<file path="config.mk">
export PLATFORM = ihp-sg13g2
export DESIGN_NAME = branch_controller
export DESIGN_NICKNAME = d
export VERILOG_FILES = /design/src/rtl/branch_controller.sv
export SDC_FILE = /design/constraint.sdc
export NUM_CORES = 1
export LEC_CHECK = 0
export BUFFER_PORTS_ARGS = -buffer_cell sg13g2_buf_1
export CAP_MARGIN = 20
export CORE_MARGIN = 24
export CORE_UTILIZATION = 40
export CTS_BUF_LIST = sg13g2_buf_8 sg13g2_buf_16
export DETAILED_ROUTE_END_ITERATION = 12
export PLACE_DENSITY_LB_ADDON = 0.1
export RECOVER_POWER = 100
export SYNTH_ARGS = -nofsm -noshare
export SYNTH_HDL_FRONTEND = slang
export SYNTH_SLANG_ARGS = --single-unit
</file>
<file path="constraint.sdc">
create_clock -name clk -period 3.17 [get_ports clk]
set_clock_uncertainty 0.2 [all_clocks]
set_input_delay 0.1585 -clock clk [delete_from_list [all_inputs] [get_ports clk]]
set_output_delay 0.1585 -clock clk [all_outputs]
set_load 0.005 [all_outputs]
</file>
<file path="src/rtl/branch_controller.sv">
// Bimodal branch-direction predictor for the 5-stage core.
// Decode gets a same-cycle prediction and recovery target.
// Execute trains a table of 2-bit saturating counters indexed by word PC.
module branch_controller #(
  parameter int ADDR_WIDTH = 32,
  parameter int INDEX_BITS = 8
) (
  input  logic                  clk,
  input  logic                  rst_n,
  // decode side
  input  logic [ADDR_WIDTH-1:0] dec_pc,
  input  logic                  dec_valid,
  input  logic                  dec_is_jump,
  input  logic [ADDR_WIDTH-1:0] dec_target,
  output logic                  dec_prediction,
  output logic [ADDR_WIDTH-1:0] dec_recovery_target,
  // execute side
  input  logic [ADDR_WIDTH-1:0] ex_pc,
  input  logic                  ex_valid,
  input  logic                  ex_outcome,
  input  logic                  ex_prediction,
  input  logic [ADDR_WIDTH-1:0] ex_recovery_target
);

  localparam int ENTRIES = 1 << INDEX_BITS;

  logic [1:0]            bht_q [ENTRIES];
  logic [1:0]            bht_d [ENTRIES];
  logic [INDEX_BITS-1:0] dec_idx;
  logic [INDEX_BITS-1:0] ex_idx;
  logic [1:0]            ex_ctr;
  logic [ADDR_WIDTH-1:0] dec_pc_plus8;

  // Low two PC bits are always zero (word-aligned); high bits alias freely.
  assign dec_idx      = dec_pc[INDEX_BITS+1:2];
  assign ex_idx       = ex_pc[INDEX_BITS+1:2];
  assign ex_ctr       = bht_q[ex_idx];
  assign dec_pc_plus8 = dec_pc + ADDR_WIDTH'(8);

  // Execute carries the resolved prediction/recovery too; nothing here needs them.
  logic unused_ok;
  assign unused_ok = ^{ex_prediction, ex_recovery_target,
                       dec_pc[1:0], dec_pc[ADDR_WIDTH-1:INDEX_BITS+2],
                       ex_pc[1:0], ex_pc[ADDR_WIDTH-1:INDEX_BITS+2]};

  // Next table contents: saturating increment/decrement of the resolved entry.
  always_comb begin
    bht_d = bht_q;
    if (ex_valid) begin
      if (ex_outcome) begin
        if (ex_ctr != 2'd3) bht_d[ex_idx] = ex_ctr + 2'd1;
      end else begin
        if (ex_ctr != 2'd0) bht_d[ex_idx] = ex_ctr - 2'd1;
      end
    end
  end

  // Table storage; reset parks every entry at weakly not-taken.
  always_ff @(posedge clk or negedge rst_n) begin
    if (!rst_n) begin
      for (int i = 0; i < ENTRIES; i++) bht_q[i] <= 2'd1;
    end else begin
      bht_q <= bht_d;
    end
  end

  // Zero-latency prediction from the registered table; no bypass of a same-cycle update.
  always_comb begin
    dec_prediction      = 1'b0;
    dec_recovery_target = dec_pc_plus8;
    if (dec_valid) begin
      if (dec_is_jump) begin
        dec_prediction = 1'b1;
      end else if (bht_q[dec_idx][1]) begin
        dec_prediction = 1'b1;
      end else begin
        dec_recovery_target = dec_target;
      end
    end
  end

endmodule

</file>
==> results of run 1 <==
area by class of cell:
cell class	instances	area, sq um	share of cell area (%)
repair buffers	715	6540	10.8
multi-input cells	1458	24900	41.2
inverters	28	154	0.256
clock buffers	81	3670	6.09
flip-flops and latches	512	25100	41.6
metrics by stage:
| stage | setup WS, ps | cell area [sq um] | instances | hold WS [ps] |
|---|---|---|---|---|
| after CTS | 140 | 60800 | 2794 | 13.1 |
| after floorplan | 718 | 53200 | 2282 | 55.5 |
| after global placement | -78.3 | 57100 | 2713 | 108 |
| after detailed placement | -156 | 57100 | 2713 | 110 |
| after global routing | 34.8 | 60300 | 2794 | -21.7 |
| final | 75.1 | 60300 | 2794 | -40.3 |
layer usage:
metal	share of wire [%]	global-route usage, %	wire length [um]	up-vias
Metal1	-	-	-	10300
Metal2	49	22.9	66000	10300
Metal3	49	17.7	65700	368
Metal4	2.1	0.186	2850	2
Metal5	0.020	0	27	-
worst max-delay path, cell delays in order:
cell      delay (ps)
buf_1            140
buf_8            150
buf_8            110
buf_2            120
mux2_1           190
nor2_1            70
nor4_1            70
a221oi_1         260
buf_1            130
nand4_1          130
nor4_1           340
buf_1            160
nand2_1           70
xnor2_1          110
xnor2_1          250
buf_4            230
buf_8            110
buf_1            160
mux2_1           130
synth_stat cells, types with 6 or more instances:
library cell  number
a21oi_1           17
a221oi_1          11
a22oi_1           16
and2_1             6
and3_1             6
and4_1           153
buf_1            126
buf_2             86
buf_4             38
buf_8             32
dfrbpq_1         512
inv_1             27
mux2_1           565
mux4_1           184
nand2_1           75
nand2b_1          50
nand3_1           54
nand4_1          125
nor2_1            48
nor2b_1           16
nor3_1            19
nor4_1            11
o21ai_1           54
or2_1              6
xnor2_1           17
xor2_1            12
power by group through the flow:
stage	clock (uW)	sequential (uW)	combinational, uW
4_1_cts	5740	9510	2110
6_report	5720	9510	2050
3_5_place_dp	0	9580	2100
5_1_grt	5970	9540	2190
3_3_place_gp	0	9570	2080
2_1_floorplan	0	9510	1250
cell families (layout without fill, tap and decap cells):
group,count (synthesis),after routing,share of synthesized area (%)
compound gates,99,99,1.86
xor+xnor,29,29,0.791
buf+inv,312,824,6.10
flops,512,512,47.1
mux,749,749,32.4
simple gates,581,581,11.7
path summary, 6_finish.rpt:
check,end,slack [ps],depth (start not counted)
max in group asynchronous,bht_q[384],1690,6
hold / removal,bht_q[38],-40,1
setup reg to reg,bht_q[239],190,15
hold reg to reg,bht_q[364],110,1
setup / recovery,bht_q[239],80,19
min in group clk,bht_q[438],100,3
==> summary.md, run 1 <==
| Metric | Value |
|---|---|
| Ports | 168 |
| Setup TNS | 0 ps |
| Layout Nets | 2,931 |
| Syn avg cell area | between 20 and 25 sq um |
| Antenna violations before repair | 0 |
| Share of layout cells above drive strength 1 | 8.70% |
| Vias in the first global route | 22,600 |
| Synth Warn # | 1 |
| Num CTS Buffers | 81 |
| Status | finished with violations |
| Yosys top cell by area | dfrbpq_1 |
| # diodes | 0 |
| Rows | 95 |
| Antenna violation net count after detailed routing | 0 |
| Synth top area share | 47.1% |
| Final Setup Violations | 0 |
| Input/output buffers | 110 |
| Fmax | 323 MHz |
| Worst Tran Pin Value | 768 ps |
| DRC | 0 |
| Htree depth | 4 |
| Die X | 413 um |
| Largest Register | bht_q |
| Area grow syn2layout | 13.4% |
| Clock Latency Late Sink | 340 ps |
| GRT overflow | 0 |
| Crit-path max FO | 8 |
| Clock Tree Root | buf_16 |
| Clk sink count | between 500 and 600 |
| Commonest cells after routing, fill and taps aside | 565 x mux2_1, 556 x buf_1, 512 x dfrbpq_1 |
| Largest cells by area after synthesis | dfrbpq_1 47%, mux2_1 19%, mux4_1 13% |
| Clock transition at path regs | 20 ps |
| Top flop regs | bht_q (512) |
| Clock network fraction of design power | between 30 and 40% |
| Pint | 14,100 uW |
| Post-layout min period | 3090 ps |
| Longest Clk Path Bufs | 3 |
| Max-fanout violation count | 1 |
| NetSw | 3220 uW |
| Global-route wire length before repair | 192 mm |
| Die height | 413 um |
| CP startpoint kind | input pin |
| Worst relative slew slack | between 60% and 70% |
| Period Utilization, post-route | 97.6% |
| WHS | -40.3 ps |
| Final Max Tran Viols | 0 |
| Final core occ | 46.1% |
| Logic pwr share | 11.8% |
| RSZ-0062 raised after global routing | false |
| Routed len/inst | just under 50 um |
| Core Box Area | about 0.13 sq mm |
| PwrDens | around 290 mW/mm^2 |
| Total number of vias | around 21,000 |
| Failing checks | hold timing, fanout limit |
| First-pass DRT Iterations | 4 |
| Final Hold Viols | 1 |
| Crit Path Category | input pin to flip-flop |
| CTS tree | done |
| 1st-iter DRT viols | 1,133 |
| Sequential share of the synthesized area | a little under half |
| Hold_buf cts | 0 |
| DPL Wire Length | 106 mm |
| Seq pwr share | ~55% |
| Worst Hold Class | input pin to async pin |
| Lkg Pwr | roughly 4.8 uW |
| Peak VDD IR | 3.58 mV |
| Vias per inst | 7.53 |
| Total track usage | 10.1% |
| Synth Register Bits | ~510 |
| Worst reg2reg path startpoint | bht_q[73] |
| Fill cell total of the finished layout | 7,312 |
| Initial Util | between 40% and 50% |
| Synthesized area | 0.0532 sq mm |
| Post-synthesis cell count | 2,282 |
| Full die area | about 0.17 sq mm |
| Final wirelength | 135 mm |
| CP startpoint | ex_pc[2] |
| Most common cell after layout, fill and taps aside | mux2_1 |
| Yosys cell types | 34 |
| Maximum capacitance violations | 0 |
| Post-CTS Resized | 0 |
| Post-CTS Setup Bufs | 0 |
| Max reg flops | roughly 500 |
| Total Power | 17,300 uW |
| Sw Share | 18.6% |
| Top_reg_cell synth | dfrbpq_1 |
| Synthesized net count | approximately 2,400 |
| Gpl congestion | 0.579 |
| N_taps | 0 |
| CP endpoint kind | flip-flop |
| CP arrival | 3120 ps |
| Largest net degree at the start of global routing | 17 |
| Req. time, crit path | 3190 ps |
Note: power is estimated with default switching activity, not from simulation.
==> inputs of run 2 (changes only) <==
ABC_AREA = 1   (was unset)
GPL_TIMING_DRIVEN = 0   (was unset)
==> run 2 against run 1 <==
Compared with the run above: the run ends with fanout limit, setup timing unresolved; largest power group unchanged; die area grew 6.8%; global-route usage up 6.6 points; maximum frequency is 3.3% lower; routed wire length increased by 80%.
==> summary.md, run 2 <==
| Metric | Value |
|---|---|
| Status | finished with violations |
| Failing checks | fanout limit, setup timing |
| Antenna violations before repair | 5 |
| Gpl congestion | roughly 0.60 |
| RSZ-0062 raised after global routing | true |
| Cells after DPL | roughly 5,000 |
| Maximum capacitance violations | 0 |
| Full die area | 0.182 sq mm |
| Largest cells by area after synthesis | dfrbpq_1 44%, nand2_1 21%, a22oi_1 5.8% |
| Layout Nets | ~5,200 |
| Seq pwr share | 53.1% |
| Synthesized area | 0.0573 sq mm |
| Longest Clk Path Bufs | 3 |
| Worst Hold Class | flip-flop to flip-flop |
| Largest net degree at the start of global routing | 17 |
| 1st-iter DRT viols | 4,438 |
| Antenna violation net count after detailed routing | 0 |
| Ports | 168 |
| Post-synthesis cell count | 4,530 |
| N_taps | 0 |
| Clock transition at path regs | ~20 ps |
| Clock Latency Late Sink | 340 ps |
| Largest family of logic cells by synthesized area | simple AND/OR/NAND/NOR gates |
| Cell area after layout | 0.0664 sq mm |
| Rows | 99 |
| Max reg flops | 512 |
| Max-fanout violation count | 2 |
| Post-layout min period | around 3200 ps |
| Compound-gate portion of the synthesized area | between 10% and 20% |
| Final Hold Viols | 0 |
| Clk sink count | 512 |
| Worst Tran Pin Value | ~730 ps |
| NetSw | 4000 uW |
| Input/output buffers | 97 |
| Synth Warn # | 1 |
| Final Max Tran Viols | 0 |
| List of most frequent post-synthesis cells | 1,664 x nand2_1, 512 x dfrbpq_1, 475 x inv_1 |
| Syn avg cell area | approximately 13 sq um |
| Vias per inst | approximately 7.1 |
| Synth top area share | 43.8% |
| Simple logic cell fraction of the synthesized area | 35.2% |
| CP startpoint kind | input pin |
| Synth Register Bits | around 500 |
| Global-route wire length before repair | 317 mm |
| Crit Path Category | input pin to flip-flop |
| Req. time, crit path | about 3200 ps |
| Post-synthesis mux area share | less than 1% |
| Xor and xnor area share after synthesis | 0.228% |
| Yosys cell types | 30 |
| Clock network fraction of design power | between 30 and 40% |
| Most common cell after layout, fill and taps aside | nand2_1 |
| Largest Register | bht_q |
| Die X | 427 um |
| Top_reg_cell synth | dfrbpq_1 |
| Vias in the first global route | 32,500 |
| Htree depth | 4 |
| Synthesized net count | roughly 4,700 |
| CP arrival | roughly 3200 ps |
| Crit-path max FO | 8 |
| Clock Tree Root | buf_16 |
| Total number of vias | 36,100 |
| Routed len/inst | 47.4 um |
| Num CTS Buffers | 81 |
| Fin worst setup slack | -31.8 ps |
| Top flop regs | bht_q (512) |
| Commonest cells after routing, fill and taps aside | 1,656 x nand2_1, 512 x dfrbpq_1, 473 x inv_1 |
| Placed cell areas | 0.0608 sq mm |
| Top-count cell post-synth | nand2_1 |
| Total track usage | 16.7% |
| Sw Share | 22.7% |
| WHS | around 83 ps |
| Core Box Area | 0.142 sq mm |
| DPL Wire Length | 187 mm |
| PwrDens | 265 mW/mm^2 |
| Finished Layout Cells | around 5,100 |
| Yosys top cell by area | dfrbpq_1 |
| Pre-CTS setup slack | -2480 ps |
| First-pass DRT Iterations | 5 |
| Final wirelength | 242 mm |
| DRC | 0 |
| CP endpoint kind | flip-flop |
| Peak VDD IR | 10.6 mV |
| Pint | 13,600 uW |
| Logic pwr share | a little over an eighth |
| Final Setup Violations | 24 |
| Area grow syn2layout | 15.8% |
| Sequential share of the synthesized area | 43.8% |
| Initial Util | roughly 40% |
| Final core occ | between 40 and 50% |
| Lkg Pwr | 4.95 uW |
| CTS tree | done |
| Die height | 427 um |
| Fmax | 312 MHz |
| Worst relative slew slack | 70.8% |
| Period Utilization, post-route | 101% |
| GRT overflow | 0 |
| Share of layout cells above drive strength 1 | 9.66% |
-- run 2: changes by cell type after synthesis, sizes merged, moves of 12 or more --
cell,delta
nand3,+267
nor2,+343
mux4,-184
xor2,-12
o21ai,+20
nor3,+134
nand4,-116
a21oi,+177
nand2,+1593
mux2,-560
buf,+24
inv,+450
a22oi,+291
and4,-153
-- run 2: power groups by stage --
stage	clock network, uW	logic [uW]	registers [uW]
6_report	5840	2400	9340
5_1_grt	6040	2500	9350
4_1_cts	5790	2230	9330
3_5_place_dp	0	2140	9400
3_3_place_gp	0	1860	9770
2_1_floorplan	0	965	9320
-- run 2: per-layer routing --
layer / vias up / routed length (um) / global-route usage (%)
Metal3: 2874 / 108000 / 27.6
Metal4: 400 / 36500 / 4.53
Metal2: 16800 / 89700 / 34.4
Metal1: 16100 / - / -
Metal5: - / 7290 / 1.11
-- run 2: final timing paths --
path	from	endpoint	slack, ps	cells after the start
min in group asynchronous	rst_n	bht_q[316]	350	3
hold reg to reg	bht_q[396]	bht_q[396]	80	2
setup / recovery	ex_pc[3]	bht_q[124]	-30	27
hold / removal	bht_q[396]	bht_q[396]	80	2
max in group asynchronous	rst_n	bht_q[73]	1380	6
setup reg to reg	bht_q[276]	bht_q[124]	320	22
-- run 2: metrics by stage --
step / power [uW] / TNS, ps
after global placement: 11600 / -5490400
after CTS: 17400 / 0
final: 17600 / -280
after global routing: 17900 / -3.99
after floorplan: 10300 / 0
after detailed placement: 11500 / -1149760
-- run 2: what timing repair did --
action / 4_1_cts / 5_1_grt
gates cloned: 0 / 0
endpoints found under the setup margin: 545 / 527
setup buffers: 3 / 6
gates resized for setup: 276 / 137
pin swaps: 8 / 16
hold buffers: 0 / 0
-- run 2: cells by family after synthesis --
family	after synthesis
mux	5
compound gates	594
flops	512
simple gates	2624
buf+inv	786
xor+xnor	9
-- run 2: final cells by class --
cell class / instances / area (sq um)
Antenna cell: 2 / 10.9
Sequential cell: 512 / 25100
Buffer: 307 / 3460
Multi-Input combinational cell: 3232 / 26600
Inverter: 478 / 2620
Clock buffer: 81 / 3670
Fill cell: 8883 / 75200
Timing Repair Buffer: 491 / 4960
-- run 2: worst max-delay path: stages --
cell and delay [ps]:
buf_4 80, inv_1 50, nor2_2 80, buf_8 110, buf_4 140, buf_2 170
buf_4 160, a22oi_1 90, a21oi_1 90, nor2_1 160, a21oi_2 150, nor2_1 110
and2_1 180, and2_1 110, nand3_1 120, nand3_1 80, nand2_1 60, buf_4 100
buf_8 100, nor2_1 70, buf_4 130, buf_8 100, buf_8 130, buf_2 120
buf_1 180, nand3_1 120, nand2_1 60
==> inputs of run 3 (changes only) <==
GPL_TIMING_DRIVEN = unset   (was 0)
==> run 3 against run 2 <==
Compared with the run above: the run ends with fanout limit unresolved; clock-buffer cell count is the same; sequential share of layout area grew 1.1 points; non-clock buffer count shrank 47; critical path depth shrank 3; via count shrank 11%; power shrank 3.7%; worst hold slack is essentially flat; worst setup slack gained 150 ps; register-to-register slack is essentially flat; die area is the same; sequential power is essentially flat; routed wire length shrank 30%; critical endpoint is now bht_q[407].
==> summary.md, run 3 (synthesis results as in run 2) <==
| Metric | Value |
|---|---|
| RSZ-0062 raised after global routing | false |
| Crit path capture | bht_q[407] |
| Final Hold Viols | 0 |
| Total number of vias | 32,000 |
| Critical Path, Cell by Cell | buf_1 -> nand2_1 -> inv_2 -> buf_8 -> buf_8 -> buf_2 -> a22oi_1 -> a21oi_1 -> nor4_1 -> nor2_1 -> nor2_1 -> nand2_1 -> nor2_1 -> nand3_1 -> nand3_1 -> nand2_1 -> nor2_1 -> buf_1 -> buf_1 -> buf_8 -> buf_2 -> nand2_1 -> nand2_1 -> nand2_1 |
| Register-to-register setup slack | 320 ps |
| Delay-heaviest family, CP | simple AND/OR/NAND/NOR gates |
| Die height | 427 um |
| Clock transition at path regs | about 20 ps |
| Worst relative slew slack | around 77% |
| Final Max Tran Viols | 0 |
| Layout Nets | approximately 5,200 |
| Top flop regs | bht_q (512) |
| Req. time, crit path | about 3200 ps |
| Crit Path Category | input pin to flip-flop |
| Total track usage | 11.7% |
| CP most frequent cell | nand2_1 |
| Die X | 427 um |
| Clock Tree Root | buf_16 |
| Ports | 168 |
| Initial Util | about two fifths |
| GRT overflow | 0 |
| Num CTS Buffers | 81 |
| First-pass DRT Iterations | 5 |
| Vias in the first global route | 31,300 |
| PwrDens | 263 mW/mm^2 |
| Htree depth | 4 |
| DPL Wire Length | ~130 mm |
| Clk sink count | roughly 510 |
| Fmax | between 300 and 400 MHz |
| Full die area | 0.182 sq mm |
| Largest net degree at the start of global routing | 17 |
| Crit-path max FO | 8 |
| Vias per inst | 6.33 |
| Status | finished with violations |
| CP startpoint kind | input pin |
| Core Box Area | 0.142 sq mm |
| Failing checks | fanout limit |
| Total Power | 16,900 uW |
| Peak VDD IR | 13.5 mV |
| Gpl congestion | 0.557 |
| Largest Register | bht_q |
| 1st-iter DRT viols | 2,117 |
| Hold_buf cts | 0 |
| FF-to-FF End | bht_q[407] |
| Longest Clk Path Bufs | 3 |
| Clock Latency Late Sink | 340 ps |
| Fill cell total of the finished layout | 9,002 |
| Period Utilization, post-route | 96.3% |
| CP startpoint | ex_pc[3] |
| CP max stage cell | buf_1 |
| Pre-CTS setup slack | -152 ps |
| Worst reg2reg path startpoint | bht_q[28] |
| Lkg Pwr | between 5 and 6 uW |
| Worst Hold Class | input pin to async pin |
| Max reg flops | around 510 |
| Worst path buffer plus inverter count | 9 |
| CP arrival | 3070 ps |
| Final wirelength | 168 mm |
| Antenna violation net count after detailed routing | 0 |
| Routed len/inst | 33.3 um |
| Worst Tran Pin Value | 589 ps |
| Input/output buffers | 110 |
| CP endpoint kind | flip-flop |
| R2r worst-path depth | 19 |
| Maximum capacitance violations | 0 |
| Fin worst setup slack | roughly 120 ps |
| Share of layout cells above drive strength 1 | between 5 and 6% |
| Max-fanout violation count | 1 |
| DRC | 0 |
| Final Setup Violations | 0 |
| CTS tree | done |
| Post-layout min period | 3050 ps |
| Antenna violations before repair | 4 |
| CP max stage delay | 270 ps |
| Commonest cells after routing, fill and taps aside | 1,664 x nand2_1, 584 x buf_1, 512 x dfrbpq_1 |
| Area grow syn2layout | 12.5% |
| Rows | 99 |
| N_taps | 0 |
| Worst path depth | 24 |
| Global-route wire length before repair | 243 mm |
| Most common cell after layout, fill and taps aside | nand2_1 |
==> run 3: power by group <==
| part | internal (uW) | switching, uW |
|---|---|---|
| logic | 592 | 1270 |
| registers | 9160 | 148 |
| clock network | 3710 | 2040 |
| total | 13500 | 3460 |
==> run 3: worst min-delay path by stage <==
stage | start | endpoint | slack, ps | cells after the start
floorplan | rst_n | bht_q[0] | 60 | 0
global placement | bht_q[176] | bht_q[176] | 80 | 2
detailed placement | bht_q[218] | bht_q[218] | 80 | 2
CTS | ex_valid | bht_q[254] | 50 | 6
global route | rst_n | bht_q[308] | 60 | 1
finish | rst_n | bht_q[308] | 80 | 1
==> run 3: through the flow <==
stage | instance area, sq um | hold slack [ps] | utilization [%] | setup TNS [ps] | cells
5_1_grt | 64500 | 59.1 | 45.6 | 0 | 5055
2_1_floorplan | 57300 | 55.5 | - | 0 | 4530
3_5_place_dp | 61300 | 78.0 | 43.3 | -1460 | 4970
4_1_cts | 65000 | 46.2 | 45.9 | 0 | 5051
6_report | 64500 | 82.5 | 45.6 | 0 | 5055
3_3_place_gp | 61300 | 75.0 | 43.3 | -1720 | 4967
==> run 3: per-layer routing <==
metal | global-route usage (%) | up-vias | wire, um
Metal5 | 0 | - | 386
Metal4 | 0.479 | 28 | 8650
Metal2 | 26.3 | 15000 | 77500
Metal1 | - | 16000 | -
Metal3 | 20.6 | 1023 | 81700
==> run 3: cell type report <==
cell class | instances | area [sq um] | share of cell area (%)
multi-input cells | 3232 | 26400 | 41.0
flip-flops and latches | 512 | 25100 | 38.9
repair buffers | 751 | 6700 | 10.4
clock buffers | 81 | 3670 | 5.70
inverters | 478 | 2610 | 4.04
diodes | 1 | 5.44 | 0.00844
==> run 3: worst reg2reg max path: stages (launching register included) <==
cell and delay [ps]:
dfrbpq_1 180, inv_1 50, a22oi_1 90, a21oi_1 100, nor4_1 260, nor2_1 220
nor2_1 100, nand2_1 80, nor2_1 70, nand3_1 150, nand3_1 70, nand2_1 70
nor2_1 140, buf_1 240, buf_1 270, buf_8 150, buf_2 110, nand2_1 90
nand2_1 50, nand2_1 40
==> run 3: repair_timing <==
action                                  CTS  global route
resized for setup                         0             7
setup buffers                             0             3
endpoints found under the setup margin    0            12
